--- config.mk ---
export PLATFORM = asap7
export DESIGN_NAME = muu_ht_write
export DESIGN_NICKNAME = d
export VERILOG_FILES = /design/src/rtl/muu_ht_pkg.sv /design/src/rtl/muu_ht_entry_cmp.sv /design/src/rtl/muu_ht_write.sv
export SDC_FILE = /design/constraint.sdc
export NUM_CORES = 1
export LEC_CHECK = 0
export ABC_CLOCK_PERIOD_IN_PS = 300
export BUFFER_PORTS_ARGS = -buffer_cell BUFx2_ASAP7_75t_R
export CORE_AREA = 1 1 37.1 37.3
export CORNER = BC
export DETAILED_ROUTE_END_ITERATION = 8
export DIE_AREA = 0 0 38.1 38.3
export PLACE_DENSITY = 0.78
export SETUP_SLACK_MARGIN = 5.0
export SLEW_MARGIN = 10
export SYNTH_ARGS = -nofsm -noshare
export SYNTH_HDL_FRONTEND = slang
export SYNTH_SLANG_ARGS = --single-unit
--- constraint.sdc ---
# times in ps, capacitances in fF
create_clock -name clk -period 300 [get_ports clk]
set_input_delay 30 -clock clk [delete_from_list [all_inputs] [get_ports clk]]
set_output_delay 30 -clock clk [all_outputs]
set_load 1 [all_outputs]
--- src/rtl/muu_ht_pkg.sv ---
// Shared constants for the hash-table write stage: opcodes, result codes,
// metadata field offsets and entry sizing.
package muu_ht_pkg;

  localparam logic [3:0] OP_NOP0 = 4'd0;
  localparam logic [3:0] OP_GET  = 4'd1;
  localparam logic [3:0] OP_SET  = 4'd2;
  localparam logic [3:0] OP_DEL  = 4'd3;
  localparam logic [3:0] OP_NOP7 = 4'd7;

  localparam logic [3:0] ST_BYPASS  = 4'd0;
  localparam logic [3:0] ST_HIT     = 4'd1;
  localparam logic [3:0] ST_MISS    = 4'd2;
  localparam logic [3:0] ST_STORED  = 4'd3;
  localparam logic [3:0] ST_FULL    = 4'd4;
  localparam logic [3:0] ST_DELETED = 4'd5;

  localparam int OPCODE_LSB = 88;
  localparam int STATUS_LSB = 92;

  function automatic int entry_width(input int key_width, input int value_width);
    return key_width + value_width;
  endfunction

  // Unknown opcodes carry no bucket responses, so they ride the bypass path.
  function automatic logic is_bypass(input logic [3:0] op);
    if (op == OP_NOP0 || op == OP_NOP7) return 1'b1;
    return !(op == OP_GET || op == OP_SET || op == OP_DEL);
  endfunction

endpackage

--- src/rtl/muu_ht_entry_cmp.sv ---
// Compares one stored bucket key against the lookup key.
module muu_ht_entry_cmp
  import muu_ht_pkg::*;
#(
  parameter int KEY_WIDTH = 128
) (
  input  logic [KEY_WIDTH-1:0] entry_key,
  input  logic [KEY_WIDTH-1:0] key,
  output logic                 hit,
  output logic                 empty
);

  // An all-zero lookup key never hits, even against an empty slot.
  assign empty = (entry_key == '0);
  assign hit   = (entry_key == key) && (key != '0);

endmodule

--- src/rtl/muu_ht_write.sv ---
// Write half of the hash-table pipeline: collects both bucket reads, resolves
// GET/SET/DELETE, issues at most one write and returns the annotated record.
module muu_ht_write
  import muu_ht_pkg::*;
#(
  parameter int KEY_WIDTH      = 128,
  parameter int META_WIDTH     = 96,
  parameter int HASHADDR_WIDTH = 64,
  parameter int MEMADDR_WIDTH  = 21,
  parameter int USER_BITS      = 3,
  parameter int VALUE_WIDTH    = 64
) (
  input  logic                                                  clk,
  input  logic                                                  rst,
  input  logic [KEY_WIDTH+META_WIDTH+HASHADDR_WIDTH+USER_BITS-1:0] input_data,
  input  logic                                                  input_valid,
  output logic                                                  input_ready,
  input  logic [KEY_WIDTH+VALUE_WIDTH-1:0]                      rddata_data,
  input  logic                                                  rddata_valid,
  output logic                                                  rddata_ready,
  output logic [31:0]                                           wrcmd_data,
  output logic                                                  wrcmd_valid,
  input  logic                                                  wrcmd_ready,
  output logic [KEY_WIDTH+VALUE_WIDTH-1:0]                      wrdata_data,
  output logic                                                  wrdata_valid,
  input  logic                                                  wrdata_ready,
  output logic [KEY_WIDTH+META_WIDTH+USER_BITS-1:0]             output_data,
  output logic                                                  output_valid,
  input  logic                                                  output_ready
);

  localparam int EW = entry_width(KEY_WIDTH, VALUE_WIDTH);
  localparam int AW = MEMADDR_WIDTH - USER_BITS;

  typedef enum logic [2:0] {
    ST_IDLE, ST_RD1, ST_RD2, ST_DECIDE, ST_WRITE, ST_OUTPUT
  } state_t;

  state_t                     state;
  logic [KEY_WIDTH-1:0]       key_q;
  logic [META_WIDTH-1:0]      meta_q;
  logic [USER_BITS-1:0]       user_q;
  logic [MEMADDR_WIDTH-1:0]   addr1_q, addr2_q, wr_addr_q;
  logic [EW-1:0]              ent1_q, ent2_q;

  logic [KEY_WIDTH-1:0]       in_key;
  logic [META_WIDTH-1:0]      in_meta;
  logic [USER_BITS-1:0]       in_user;
  logic [HASHADDR_WIDTH-1:0]  in_hash;
  logic                       unused_hash;

  assign in_key  = input_data[0 +: KEY_WIDTH];
  assign in_meta = input_data[KEY_WIDTH +: META_WIDTH];
  assign in_user = input_data[KEY_WIDTH+META_WIDTH +: USER_BITS];
  assign in_hash = input_data[KEY_WIDTH+META_WIDTH+USER_BITS +: HASHADDR_WIDTH];
  assign unused_hash = ^{in_hash[31:AW], in_hash[63:32+AW]};

  logic hit1, hit2, empty1, empty2;

  muu_ht_entry_cmp #(.KEY_WIDTH(KEY_WIDTH)) u_cmp1 (
    .entry_key (ent1_q[0 +: KEY_WIDTH]),
    .key       (key_q),
    .hit       (hit1),
    .empty     (empty1)
  );

  muu_ht_entry_cmp #(.KEY_WIDTH(KEY_WIDTH)) u_cmp2 (
    .entry_key (ent2_q[0 +: KEY_WIDTH]),
    .key       (key_q),
    .hit       (hit2),
    .empty     (empty2)
  );

  logic [3:0]               opcode;
  logic [3:0]               dec_status;
  logic [VALUE_WIDTH-1:0]   dec_value;
  logic                     dec_write;
  logic [MEMADDR_WIDTH-1:0] dec_addr;
  logic [EW-1:0]            dec_entry;

  assign opcode = meta_q[OPCODE_LSB +: 4];

  always_comb begin
    dec_status = ST_MISS;
    dec_value  = meta_q[0 +: VALUE_WIDTH];
    dec_write  = 1'b0;
    dec_addr   = addr1_q;
    dec_entry  = '0;
    case (opcode)
      OP_GET: begin
        if (hit1) begin
          dec_status = ST_HIT;
          dec_value  = ent1_q[KEY_WIDTH +: VALUE_WIDTH];
        end else if (hit2) begin
          dec_status = ST_HIT;
          dec_value  = ent2_q[KEY_WIDTH +: VALUE_WIDTH];
        end
      end
      OP_SET: begin
        dec_status = ST_STORED;
        dec_entry  = {meta_q[0 +: VALUE_WIDTH], key_q};
        dec_write  = 1'b1;
        // Overwrite an existing copy before claiming a free slot.
        if (hit1)        dec_addr = addr1_q;
        else if (hit2)   dec_addr = addr2_q;
        else if (empty1) dec_addr = addr1_q;
        else if (empty2) dec_addr = addr2_q;
        else begin
          dec_status = ST_FULL;
          dec_write  = 1'b0;
        end
      end
      OP_DEL: begin
        if (hit1 || hit2) begin
          dec_status = ST_DELETED;
          dec_write  = 1'b1;
          dec_addr   = hit1 ? addr1_q : addr2_q;
        end
      end
      default: dec_status = ST_BYPASS;
    endcase
  end

  assign wrcmd_data = {{(32-MEMADDR_WIDTH){1'b0}}, wr_addr_q};

  always_ff @(posedge clk) begin
    if (rst) begin
      state        <= ST_IDLE;
      input_ready  <= 1'b0;
      rddata_ready <= 1'b0;
      wrcmd_valid  <= 1'b0;
      wrdata_valid <= 1'b0;
      output_valid <= 1'b0;
    end else begin
      input_ready <= 1'b0;
      if (output_valid && output_ready) output_valid <= 1'b0;
      case (state)
        // input_ready high means the current record is being popped this cycle.
        ST_IDLE: begin
          if (input_valid && !input_ready && !(output_valid && !output_ready)) begin
            key_q   <= in_key;
            meta_q  <= in_meta;
            user_q  <= in_user;
            addr1_q <= {in_user, in_hash[0 +: AW]};
            addr2_q <= {in_user, in_hash[32 +: AW]};
            if (is_bypass(in_meta[OPCODE_LSB +: 4])) begin
              meta_q[STATUS_LSB +: 4] <= ST_BYPASS;
              state <= ST_OUTPUT;
            end else begin
              rddata_ready <= 1'b1;
              state        <= ST_RD1;
            end
          end
        end
        ST_RD1: begin
          if (rddata_valid) begin
            ent1_q <= rddata_data;
            state  <= ST_RD2;
          end
        end
        ST_RD2: begin
          if (rddata_valid) begin
            ent2_q       <= rddata_data;
            rddata_ready <= 1'b0;
            state        <= ST_DECIDE;
          end
        end
        ST_DECIDE: begin
          meta_q[STATUS_LSB +: 4]    <= dec_status;
          meta_q[0 +: VALUE_WIDTH]   <= dec_value;
          wr_addr_q                  <= dec_addr;
          wrdata_data                <= dec_entry;
          if (dec_write) begin
            wrcmd_valid  <= 1'b1;
            wrdata_valid <= 1'b1;
            state        <= ST_WRITE;
          end else begin
            state <= ST_OUTPUT;
          end
        end
        ST_WRITE: begin
          if (wrcmd_valid && wrcmd_ready)   wrcmd_valid  <= 1'b0;
          if (wrdata_valid && wrdata_ready) wrdata_valid <= 1'b0;
          if ((!wrcmd_valid || wrcmd_ready) && (!wrdata_valid || wrdata_ready))
            state <= ST_OUTPUT;
        end
        ST_OUTPUT: begin
          if (output_ready && !output_valid) begin
            output_data  <= {user_q, meta_q, key_q};
            output_valid <= 1'b1;
            input_ready  <= 1'b1;
            state        <= ST_IDLE;
          end
        end
        default: state <= ST_IDLE;
      endcase
    end
  end

endmodule

**Word-level counts from Yosys, hierarchy flattened**

Index checks and enable logic that the tools add are counted.

- Output and inout port bits: 456
- Bits in registers: 1101
- Logic and storage cells: 146
- Input port bits: 490

- Equality and inequality tests: 25
- Bitwise operators: 2
- Mux-type cells: 58
- Reduce and logical (&&, ||, !) cells: 43

Operator list:

| kind | number |
|---|---|
| equality test 128 bit | 2 |
| logical NOT 128 bit | 2 |
| 2-to-1 mux 64 bit | 3 |
| one-hot mux 64 bit (2 select lines) | 1 |
| nonzero test 128 bit | 1 |
| 2-to-1 mux 21 bit | 6 |
| 2-to-1 mux 96 bit | 1 |
| one-hot mux 21 bit (2 select lines) | 1 |
| 2-to-1 mux 3 bit | 11 |
| 2-to-1 mux 1 bit | 25 |
| AND reduction 3 bit | 7 |
| != test 2 bit (second input constant) | 9 |
| one-hot mux 3 bit (6 select lines) | 1 |
| equality test 4 x 2 -> 1 bit (second input constant) | 4 |
| one-hot mux 4 bit (3 select lines) | 1 |
| logical AND 1 bit | 10 |
| AND reduction 5 bit | 2 |
| equality test 4 x 1 -> 1 bit (second input constant) | 2 |
| one-hot mux 1 bit (2 select lines) | 4 |
| one-hot mux 4 bit (2 select lines) | 1 |
| logical NOT 1 bit | 7 |
| equality test 3 x 2 -> 1 bit (second input constant) | 2 |
| equality test 3 bit (second input constant) | 2 |
| logical OR 1 bit | 6 |
| other kinds (13) | 17 |

**Longest topological paths before layout**

Gate-level depths: netlist of the first run.

- Word-level depth: 14
- Depth in mapped cells: 13
- Depth with buffers taken out: 9

**Cells and area by module**

Synthesis of the first run repeated with hierarchy kept, for this count alone.

- Cells, all modules: 5326
- Area, all modules: 678.276 sq um

Modules (own cells, without submodules):

| module | seq. area each (sq um) | cells each | instances | area an instance (sq um) |
|---|---|---|---|---|
| muu_ht_write | 319.302 | 4792 | 1 | 611.325 |
| muu_ht_entry_cmp | 0.000 | 267 | 2 | 33.476 |

**Least setup slack after synthesis of the first run**

No wires, ideal clock.

- Path type: register -> register
- Start point: register key_q[50]
- End point: register meta_q[10]
- Buffers on the path: 4
- Clock period less this slack: 330.8 ps
- Library setup time: 15.0 ps
- Stages on the path, launching flop included: 14
- Path slack: -30.8 ps
- Required time: 285.0 ps
- Arrival: 315.7 ps
- Path through: DFFHQNx1 -> BUFx4f -> XOR2x2 -> AO221x1 -> OR5x1 -> OR4x1 -> OR5x1 -> OA22x2 -> BUFx6f -> AO221x2 -> BUFx12f -> BUFx12f -> NAND2x1 -> OA21x2

- Longest elaborated chain between the ends: 5
- Elaborated cells between the ends (all ways): 10
- Classes of those cells: 3 x eq/ne; 3 x mux; 4 x reduce/logical

RTL lines:

| item | RTL line | RTL |
|---|---|---|
| start, declared | muu_ht_write.sv:40 | `logic [KEY_WIDTH-1:0] key_q;` |
| start signal, assigned | muu_ht_write.sv:141 | `key_q <= in_key;` |
| equality test 128 bit / nonzero test 128 bit (equally long branches) | muu_ht_entry_cmp.sv:15 | `assign hit = (entry_key == key) && (key != '0);` |
| logical AND 1 bit | muu_ht_entry_cmp.sv:15 |  |
| 2-to-1 mux 64 bit | muu_ht_write.sv:91 | `if (hit1) begin` |
| 2-to-1 mux 64 bit | muu_ht_write.sv:89 | `case (opcode)` |
| one-hot mux 64 bit (2 select lines) | muu_ht_write.sv:137 | `case (state)` |
| end signal, assigned | muu_ht_write.sv:142 | `meta_q <= in_meta;` |
| end signal, assigned by index | muu_ht_write.sv:169 | `meta_q[STATUS_LSB +: 4] <= dec_status;` |
| end signal, assigned by index | muu_ht_write.sv:170 | `meta_q[0 +: VALUE_WIDTH] <= dec_value;` |
| end, declared | muu_ht_write.sv:41 | `logic [META_WIDTH-1:0] meta_q;` |

Parallel ways exist; a longest one is shown, timed or not. The select of a mux whose other input is x is not followed.
A chain may end at the register's enable or synchronous reset.

**Worst setup path after layout of the first run**

- Start point: register key_q[78]
- End point: register meta_q[35]

The elaborated chain is that of the path after synthesis.

==> results.md, run 1 <==
- Req. time, crit path: 374 ps
- Die Height: around 38 microns
- First-iteration detailed-routing DRC count: between 1500 and 2000
- Final setup vio count: slightly below 90
- Slew Limit Fails: 0
- GRT Resource Usage Total: 0.1741
- Post-DP HPWL: around 16000 microns
- DR DRC count: 0
- WL M4: ~3900 microns
- Worst min path class: in2reg
- PortBufs: 906
- Pwr Density: 34920 nW/um^2
- Failing checks: negative setup slack
- Minimum clock period: 351.9 ps
- Setup ws final: -51.86 ps
- Die W: 38.10 microns
- Max Buffers Root-to-Sink: 3
- Primary FF master, synth: DFFHQNx1
- First-pass GRT wire length: between 30000 and 40000 microns
- Clk root buf: BUFx8
- Die Area: ~1500 sq um
- Ys async rst share: 0
- Unrepaired setup endpoints after global routing: true
- M2 wire length: ~7000 microns
- Layout cell share with drive strength beyond 1: 0.5262
- M3 WL: ~13000 microns
- Drt total wl: 24800 microns
- Worst r2r path cells: 11
- DR vias: roughly 63000
- Remaining Overflow, GRT: 0
- Antenna Nets Post-Route: 0
- Crit. End Element: register
- Final Cycle Share: 1.173
- Initial Util: 0.5060
- Clock skew: roughly 14 ps
- Nets: 8473
- GPL Wtd Cong: between 0.6 and 0.7
- Ant diodes: 0
- CP arrival: 426 ps
- Vias in the first global route: 51590
- Top-area cell type share of the netlist area: 0.4836
- Row Count: approximately 130
- Fmax: between 2000 and 3000 MHz
- Syn avg cell area: roughly 0.14 sq um
- Crit-path max FO: 17
- I/O Pins: about 950
- H-tree lvl count: 2
- Critical path class: reg2reg
- Highest routed metal layer: M6
- Synthesis-to-layout area growth: 41.71%
- Top cells by area, synth: DFFHQNx1, AO21x1, NOR2x1
- Clk Latency, worst-skew pair: 90 ps
- Filler cell count: around 4800
- Number of detailed-route iterations in the first pass: 5
- Clk sink count: 1095
- CTS Buf Count: 55
- Core Box Area: 1305 sq um
- Status: complete, but fails checks
- Hold Fails Final Rpt: 0
- Commonest non-fill, non-tap cell in the layout: BUFx2
- Reg2reg setup slack: -52 ps
- Largest net degree at the start of global routing: 73
- Most frequent cells in the layout: BUFx2, DFFHQNx1, AO21x1, NOR2x1, BUFx3
- YS warnings: 1
- Slew @ Worst Pin: around 230 ps
- Total power: between 30 and 40 mW
- Mapped Cells: between 4000 and 5000
- Synth Register Bits: between 1000 and 1500
- Worst Hold Depth: 6
- Via density: around 7.5
- Slew HR: 0.2790
- Sequential area share after synthesis: 0.4836
- WL per Instance: 2.964 microns
- Leakage: about 590 nW
- Crit path launch type: register
- Distinct cells, synth: 33
- Peak VDD IR: 11.97 mV
- Maxcap violations: 0
- Clock transition at path regs: 22 ps
- Post-Synthesis Cell Area: approximately 660 sq um
- Cell type with the largest total area after synthesis: DFFHQNx1
- CTS tree: done
- Post-Route Utilization: 0.7170
[final timing paths]
path / start / endpoint
hold / removal: input_data[265] / addr2_q[6]
setup reg to reg: key_q[78] / meta_q[35]
setup / recovery: key_q[78] / meta_q[35]
hold reg to reg: meta_q[1] / wrdata_data[129]
[logic make-up (layout without fill, tap and decap cells)]
group                  count (synthesis)  after routing  synth area share
buffers and inverters                950           4156           0.08412
flip-flops                          1095           1095            0.4836
AO/OA/AOI/OAI                       1269           1269            0.2024
XOR/XNOR                             223            223           0.05416
AND/OR/NAND/NOR                     1274           1275            0.1757
other                                  1             11        0.00006624
[Yosys cell counts (24+ instances only)]
| cell | count |
|---|---|
| AO32x1 | 64 |
| AND4x1 | 95 |
| OR5x1 | 26 |
| AND5x1 | 52 |
| BUFx2 | 382 |
| DFFHQNx1 | 1095 |
| NOR2x1 | 587 |
| OR4x1 | 46 |
| INVx1 | 534 |
| OA21x2 | 302 |
| XOR2x2 | 223 |
| NAND2x1 | 436 |
| AO21x1 | 608 |
| BUFx3 | 24 |
| OAI22x1 | 205 |
| AO221x1 | 30 |
[cell type report]
class                      instances  area (sq um)  share of cell area
timing repair buffer            3519         271.0              0.2896
clock inverter                    19         2.639            0.002820
inverter                         534         23.39             0.02499
tap                              336         9.798             0.01047
tie                               11        0.4811           0.0005142
sequential                      1095         319.4              0.3413
clock buffer                      84         22.07             0.02359
multi-input combinational       2767         287.0              0.3067
[worst max-delay path, stage by stage, from the launching register on]
cell and delay, ps:
DFFHQNx1 56, XOR2x2 26, OR4x1 27, OR5x1 39, OR4x1 29, OR3x1 24
OA22x2 23, AO221x2 33, BUFx6f 19, BUFx12f 19, NAND2x1 13, OA21x2 18
[through the flow]
stage	hold WS, ps	TNS, ps	cell area [sq um]	instances	setup slack (ps)
2_1_floorplan	33.58	-1947	661.4	4822	-29.59
3_3_place_gp	35.14	-3817	760.2	6233	-53.19
3_5_place_dp	35.30	-3828	760.2	6233	-53.78
4_1_cts	-44.44	-3285	880.2	7621	-42.76
5_1_grt	-1.087	-4032	935.8	8365	-54.57
6_report	2.778	-3611	935.8	8365	-51.86
[state kept, by name, summed over array words and instances (netlist names), 3 cells and up]
register,count
ent1_q,192
ent2_q,192
output_data,227
addr2_q,18
key_q,128
wrdata_data,192
user_q,3
addr1_q,18
meta_q,96
wr_addr_q,21
state,3
[power breakdown]
part,switching [mW],total (mW),internal [mW],leakage [nW]
Combinational,6.42,15.2,8.78,398
Sequential,2.52,13.3,10.7,165
Clock,2.09,4.23,2.13,23.4
[layer usage]
layer	up-vias	track usage
M1	22120	-
M2	32760	0.3617
M3	6690	0.3624
M4	1130	0.06603
M5	18	0.06105
M6	0	0.00004254
M7	-	0.0005277
[what timing repair did]
item	CTS	global route
hold endpoints to repair	654	390
setup buffers	10	5
pin swaps	11	10
resized for setup	24	23
cloned	3	3
hold buffers	1272	737
setup endpoints to repair	88	88
No activity file was read; power rests on OpenSTA's default activity.
==> run 2, diff against run 1 <==
--- a/config.mk
+++ b/config.mk
@@ -13,6 +13,7 @@
 export DIE_AREA = 0 0 38.1 38.3
 export PLACE_DENSITY = 0.78
 export SETUP_SLACK_MARGIN = 5.0
+export SKIP_LAST_GASP = 1
 export SLEW_MARGIN = 10
 export SYNTH_ARGS = -nofsm -noshare
 export SYNTH_HDL_FRONTEND = slang
==> run 2 against run 1 <==
Against the previous run: the flow still finishes with violations (negative setup slack); critical path depth unchanged; via count down 0.46%; combinational power about the same.
==> results.md, run 2 (synthesis results as in run 1) <==
- Minimum clock period: 351.2 ps
- M3 WL: around 12000 microns
- Highest routed metal layer: M7
- Largest register FFs: approximately 230
- WL per Instance: slightly below 3 microns
- Commonest non-fill, non-tap cell in the layout: BUFx2
- Die Height: ~38 microns
- Number of detailed-route iterations in the first pass: 5
- Critical path class: reg2reg
- WL M4: around 3900 microns
- Pwr Density: between 30000 and 40000 nW/um^2
- DR vias: around 62000
- Total power: between 30 and 40 mW
- Slew Limit Fails: 0
- Drt total wl: around 25000 microns
- Psw: 11.01 mW
- Crit-path max FO: 17
- Unrepaired setup endpoints after global routing: true
- Final setup vio count: 88
- M2 wire length: about 6800 microns
- Post-DP HPWL: 15950 microns
- Row Count: 134
- DR DRC count: 0
- I/O Pins: around 950
- Max Buffers Root-to-Sink: 3
- First-iteration detailed-routing DRC count: about 1600
- Worst min path class: in2reg
- First-pass GRT wire length: between 30000 and 40000 microns
- Synthesis-to-layout area growth: 41.56%
- Reg with most FFs: output_data
- CTS Buf Count: 55
- Largest net degree at the start of global routing: 73
- Combinational power share: 0.465
- Ant diodes: 0
- Status: complete, but fails checks
- Clk Latency, worst-skew pair: between 90 and 100 ps
- Layout cell share with drive strength beyond 1: 0.5246
- Core Box Area: roughly 1300 sq um
- Failing checks: negative setup slack
- Clock transition at path regs: approximately 24 ps
- Internal power: 21.63 mW
- PortBufs: 906
- Fmax: roughly 2800 MHz
- Crit path launch type: register
- CTS tree: done
- H-tree lvl count: 2
- Fraction of power consumed by sequential logic: 0.406
- Clock Power Share: 0.129
- Most frequent cells in the layout: BUFx2, DFFHQNx1, AO21x1, NOR2x1, BUFx3
- Nets: roughly 8500
- Sw Ratio: 0.3373
- Hold Fails Final Rpt: 0
- Leakage: around 590 nW
- Req. time, crit path: 373 ps
- Clk root buf: BUFx8
- Die W: about 38 microns
- Via density: between 7 and 8
- Setup ws final: -51.23 ps
- Peak VDD IR: approximately 12 mV
- GRT Resource Usage Total: 0.1741
- Clk sink count: 1095
- Crit. End Element: register
- Slew @ Worst Pin: ~210 ps
- Die Area: ~1500 sq um
- Remaining Overflow, GRT: 0
- Initial Util: 0.5060
- Vias in the first global route: just over 50000
- Antenna Nets Post-Route: 0
- Placed cell area: roughly 760 sq um
- CP arrival: ~420 ps
- GPL Wtd Cong: 0.6780
- Final Cycle Share: 1.171
- Slew HR: 0.3364
- Final instance area: a little over 900 sq um
- Post-Place Setup Slack: -53.78 ps
- Clock skew: about 14 ps
- Maxcap violations: 0
-- run 2: cell types whose count changed in the layout (fill, tap and decap cells not counted) --
cell / delta
NAND2x1: +11
NAND2x2: -11
BUFx6f: -3
BUFx3: +2
BUFx4f: -1
DFFHQNx1: +1
DFFHQNx2: -1
-- run 2: power by group through the flow --
stage / combinational, mW / clock (mW) / sequential, mW
detailed placement: 12.9 / 0 / 13.3
floorplan: 8.90 / 0 / 12.8
CTS: 14.2 / 4.15 / 13.1
finish: 15.2 / 4.23 / 13.2
global route: 15.5 / 4.32 / 13.3
global placement: 12.8 / 0 / 13.2
-- run 2: worst paths after layout --
| path | start | endpoint | slack (ps) | depth (start not counted) |
|---|---|---|---|---|
| max | key_q[73] | meta_q[36] | -51 | 11 |
| max reg2reg | key_q[73] | meta_q[36] | -51 | 11 |
| min reg2reg | meta_q[1] | wrdata_data[129] | 33 | 1 |
| min | input_data[52] | key_q[52] | 2 | 6 |
-- run 2: cell type report --
| type | count | area, sq um |
|---|---|---|
| flip-flops and latches | 1095 | 319.4 |
| tie cells | 11 | 0.4811 |
| fillers | 4845 | 370.3 |
| clock inverters | 19 | 2.639 |
| repair buffers | 3517 | 270.7 |
| inverters | 534 | 23.39 |
| multi-input cells | 2767 | 286.3 |
| clock buffers | 84 | 22.07 |
| well taps | 336 | 9.798 |
-- run 2: through the flow --
step / util / hold slack [ps] / setup TNS [ps] / std cells
global placement: 0.5825 / 35.14 / -3817 / 6233
detailed placement: 0.5825 / 35.30 / -3828 / 6233
global route: 0.7162 / -1.701 / -4270 / 8363
floorplan: - / 33.58 / -1947 / 4822
CTS: 0.6744 / -44.44 / -3285 / 7621
finish: 0.7162 / 1.863 / -3751 / 8363
-- run 2: timing repair --
action	CTS	global route
pin swaps	11	4
gates cloned	3	1
hold buffers	1272	737
setup buffers	10	5
gates resized for setup	24	6
endpoints found under the hold margin	654	390
setup endpoints to repair	88	88
-- run 2: metal layers --
layer / vias to the layer above / track usage
M2: 32440 / 0.3618
M6: 2 / 0.00004254
M4: 1132 / 0.06603
M1: 22120 / -
M7: - / 0.0005277
M5: 20 / 0.06105
M3: 6716 / 0.3623
-- run 2: worst max-delay path: stages (launching register included) --
cell and delay (ps):
DFFHQNx1 54, XOR2x2 26, OR4x1 23, OR5x1 28, OR4x1 33, OR5x1 40, OA22x2 23, AO221x2 32
BUFx6f 19, BUFx12f 20, NAND2x1 12, OA21x2 17
==> run 3, diff against run 2 <==
--- a/config.mk
+++ b/config.mk
@@ -5,12 +5,13 @@
 export SDC_FILE = /design/constraint.sdc
 export NUM_CORES = 1
 export LEC_CHECK = 0
+export ABC_AREA = 1
 export ABC_CLOCK_PERIOD_IN_PS = 300
 export BUFFER_PORTS_ARGS = -buffer_cell BUFx2_ASAP7_75t_R
-export CORE_AREA = 1 1 37.1 37.3
+export CORE_AREA = 1 1 39.1 39.3
 export CORNER = BC
 export DETAILED_ROUTE_END_ITERATION = 8
-export DIE_AREA = 0 0 38.1 38.3
+export DIE_AREA = 0 0 40.1 40.3
 export PLACE_DENSITY = 0.78
 export SETUP_SLACK_MARGIN = 5.0
 export SKIP_LAST_GASP = 1
==> run 3 against run 2 <==
Against the previous run: the run still ends with negative setup slack unresolved; sequential power is 9.8% lower; count of clock-buffer cells in the layout is 11 lower; combinational power hardly changed; critical path depth is 5 higher; flip-flop and latch count stayed put; synthesized cell count is 21% higher; global-route usage is 1.3 points lower; largest cell class is now multi-input combinational cells.
==> results.md, run 3 <==
- CP arrival: just under 400 ps
- Adder-cell share of the synthesized area: 0
- Die W: approximately 40 microns
- Via density: roughly 7.3
- Final setup vio count: between 80 and 90
- First-pass GRT wire length: roughly 33000 microns
- Drt total wl: ~26000 microns
- DP Cell Count: around 7000
- Synth Register Bits: approximately 1100
- Row Count: roughly 140
- Clk sink count: between 1000 and 1500
- Clock skew: roughly 16 ps
- Clock transition at path regs: roughly 17 ps
- XOR/XNOR Fraction of Synth Area: 0.06560
- First-iteration detailed-routing DRC count: approximately 1400
- Fin Hold WS: 3.829 ps
- Ant diodes: 0
- Crit path launch type: register
- GRT Resource Usage Total: 0.1615
- Clk root buf: BUFx8
- Final instance area: 1040 sq um
- Pwr Density: approximately 30000 nW/um^2
- Slew HR: 0.3879
- Number of detailed-route iterations in the first pass: 6
- Crit. End Element: register
- Sequential area share after synthesis: 0.4272
- Ys async rst share: 0
- Slew @ Worst Pin: around 200 ps
- Filler cell count: 5216
- WL per Instance: around 2.7 microns
- Non-filler cells, final: approximately 9600
- Most numerous cell in the Yosys netlist: DFFHQNx1
- Antenna Nets Post-Route: 0
- Max Buffers Root-to-Sink: 3
- Setup ws final: -18.60 ps
- Dominant combinational cell family by area after synthesis: simple AND/OR/NAND/NOR gates
- Peak VDD IR: ~17 mV
- Nets: 9690
- Placed cell area: about 840 sq um
- Post-Synthesis Cell Area: between 700 and 800 sq um
- CTS Buf Count: between 50 and 60
- YS warnings: 1
- Commonest non-fill, non-tap cell in the layout: BUFx2
- Syn avg cell area: about 0.13 sq um
- PortBufs: 906
- DR vias: 70000
- Mapped Cells: 5840
- Post-Place Setup Slack: -7.740 ps
- H-tree lvl count: 2
- Total power: between 30 and 40 mW
- Remaining Overflow, GRT: 0
- Most frequent cells in the layout: BUFx2, DFFHQNx1, NAND2x1, INVx1, AO21x1
- Slew Limit Fails: 0
- Primary FF master, synth: DFFHQNx1
- Die Area: roughly 1600 sq um
- Clk Latency, worst-skew pair: around 93 ps
- Maxcap violations: 0
- Vias in the first global route: approximately 58000
- Reg with most FFs: output_data
- Post-DP HPWL: roughly 16000 microns
- Top-area cell type share of the netlist area: 0.4272
- Req. time, crit path: 371 ps
- Top cells by area, synth: DFFHQNx1, NAND2x1, AO21x1
- Layout cell share with drive strength beyond 1: 0.5000
- Unrepaired setup endpoints after global routing: true
- Core Box Area: between 1000 and 1500 sq um
- Simple-gate share of the synthesized area: 0.2494
- Largest register FFs: 227
- Final Cycle Share: 1.062
- Largest net degree at the start of global routing: 81
- Critical path class: reg2reg
- CTS tree: done
- Leakage: 687.4 nW
- Die Height: around 40 microns
- Fmax: 3139 MHz
- Failing checks: negative setup slack
- Cell type with the largest total area after synthesis: DFFHQNx1
- Hold Fails Final Rpt: 0
- Commonest cells post-synth: DFFHQNx1, NAND2x1, INVx1, AO21x1, NOR2x1
- I/O Pins: between 900 and 1000
- Status: complete, but fails checks
- Compound-cell area share of the yosys netlist: 0.1770
- Minimum clock period: between 300 and 400 ps
- Distinct cells, synth: 35
- Synthesis-to-layout area growth: 39.14%
- DR DRC count: 0
- Initial Util: 0.5157
- Crit-path max FO: 5
- GPL Wtd Cong: 0.5971
- Worst min path class: in2reg
-- run 3: cell types whose count changed after synthesis, sizes merged, moves of 85 or more --
cell and change:
NAND2 +478, AND3 +399, OAI22 -205, INV +169
AOI21 +145, XNOR2 +115, OAI21 +87, OA21 +85
-- run 3: timing repair --
action	4_1_cts	5_1_grt
endpoints found under the setup margin	83	88
pin swaps	38	39
cloned	5	1
hold buffers	1466	780
setup buffers	37	23
gates resized for setup	109	41
endpoints found under the hold margin	664	399
-- run 3: power breakdown --
group          switching (mW)  internal [mW]  total, mW
combinational            6.77           8.39       15.2
clock                    2.16           2.14       4.31
sequential               2.25           9.67       11.9
total                    11.2           20.2       31.4
-- run 3: final cells by class --
cell class / instances / area, sq um / share of cell area
tap: 353 / 10.29 / 0.009897
clock inverter: 28 / 5.088 / 0.004893
timing repair buffer: 3655 / 280.8 / 0.2700
sequential: 1095 / 320.5 / 0.3081
tie: 11 / 0.4811 / 0.0004626
multi-input combinational: 3679 / 370.6 / 0.3563
clock buffer: 73 / 21.35 / 0.02052
inverter: 703 / 30.94 / 0.02975
-- run 3: worst max-delay path: stages, from the launching register on --
cell and delay, ps:
DFFHQNx2 54, NAND2x1 22, NOR2x1 15, NAND2x1 13
NOR2x1 15, NAND2x1 14, NOR2x1 18, NAND2x2 15
BUFx3 15, NAND3x1 11, AOI21x1 21, BUFx6f 20
INVx6 8, BUFx12f 16, NAND2x2 9, NAND2x1 9
AOI21x1 10
-- run 3: kinds of logic (layout without fill, tap and decap cells) --
group,count (synthesis),in the layout
flops,1095,1095
buf+inv,1065,4459
other cells,1,11
simple gates,2054,2054
compound gates,1324,1324
xor+xnor,301,301
-- run 3: metal layers --
layer	wire length, microns	part of all wire	track usage
M2	7492	0.29	0.3486
M3	13070	0.50	0.3383
M4	3903	0.15	0.05347
M5	1448	0.056	0.04776
M6	17	0.00066	0
M7	9	0.00035	0
-- run 3: worst paths after layout --
path / from / endpoint / slack, ps / depth (start not counted)
hold reg to reg: wrdata_valid / wrdata_valid / 41 / 1
setup reg to reg: key_q[84] / wr_addr_q[3] / -19 / 16
setup / recovery: key_q[84] / wr_addr_q[3] / -19 / 16
hold / removal: input_data[228] / addr1_q[1] / 4 / 6
-- run 3: per-stage QoR --
step	utilization	setup TNS [ps]
final	0.7176	-729.3
after floorplan	-	0
after CTS	0.6760	-139.0
after global routing	0.7176	-1407
after global placement	0.5785	-157.5
after detailed placement	0.5785	-210.1
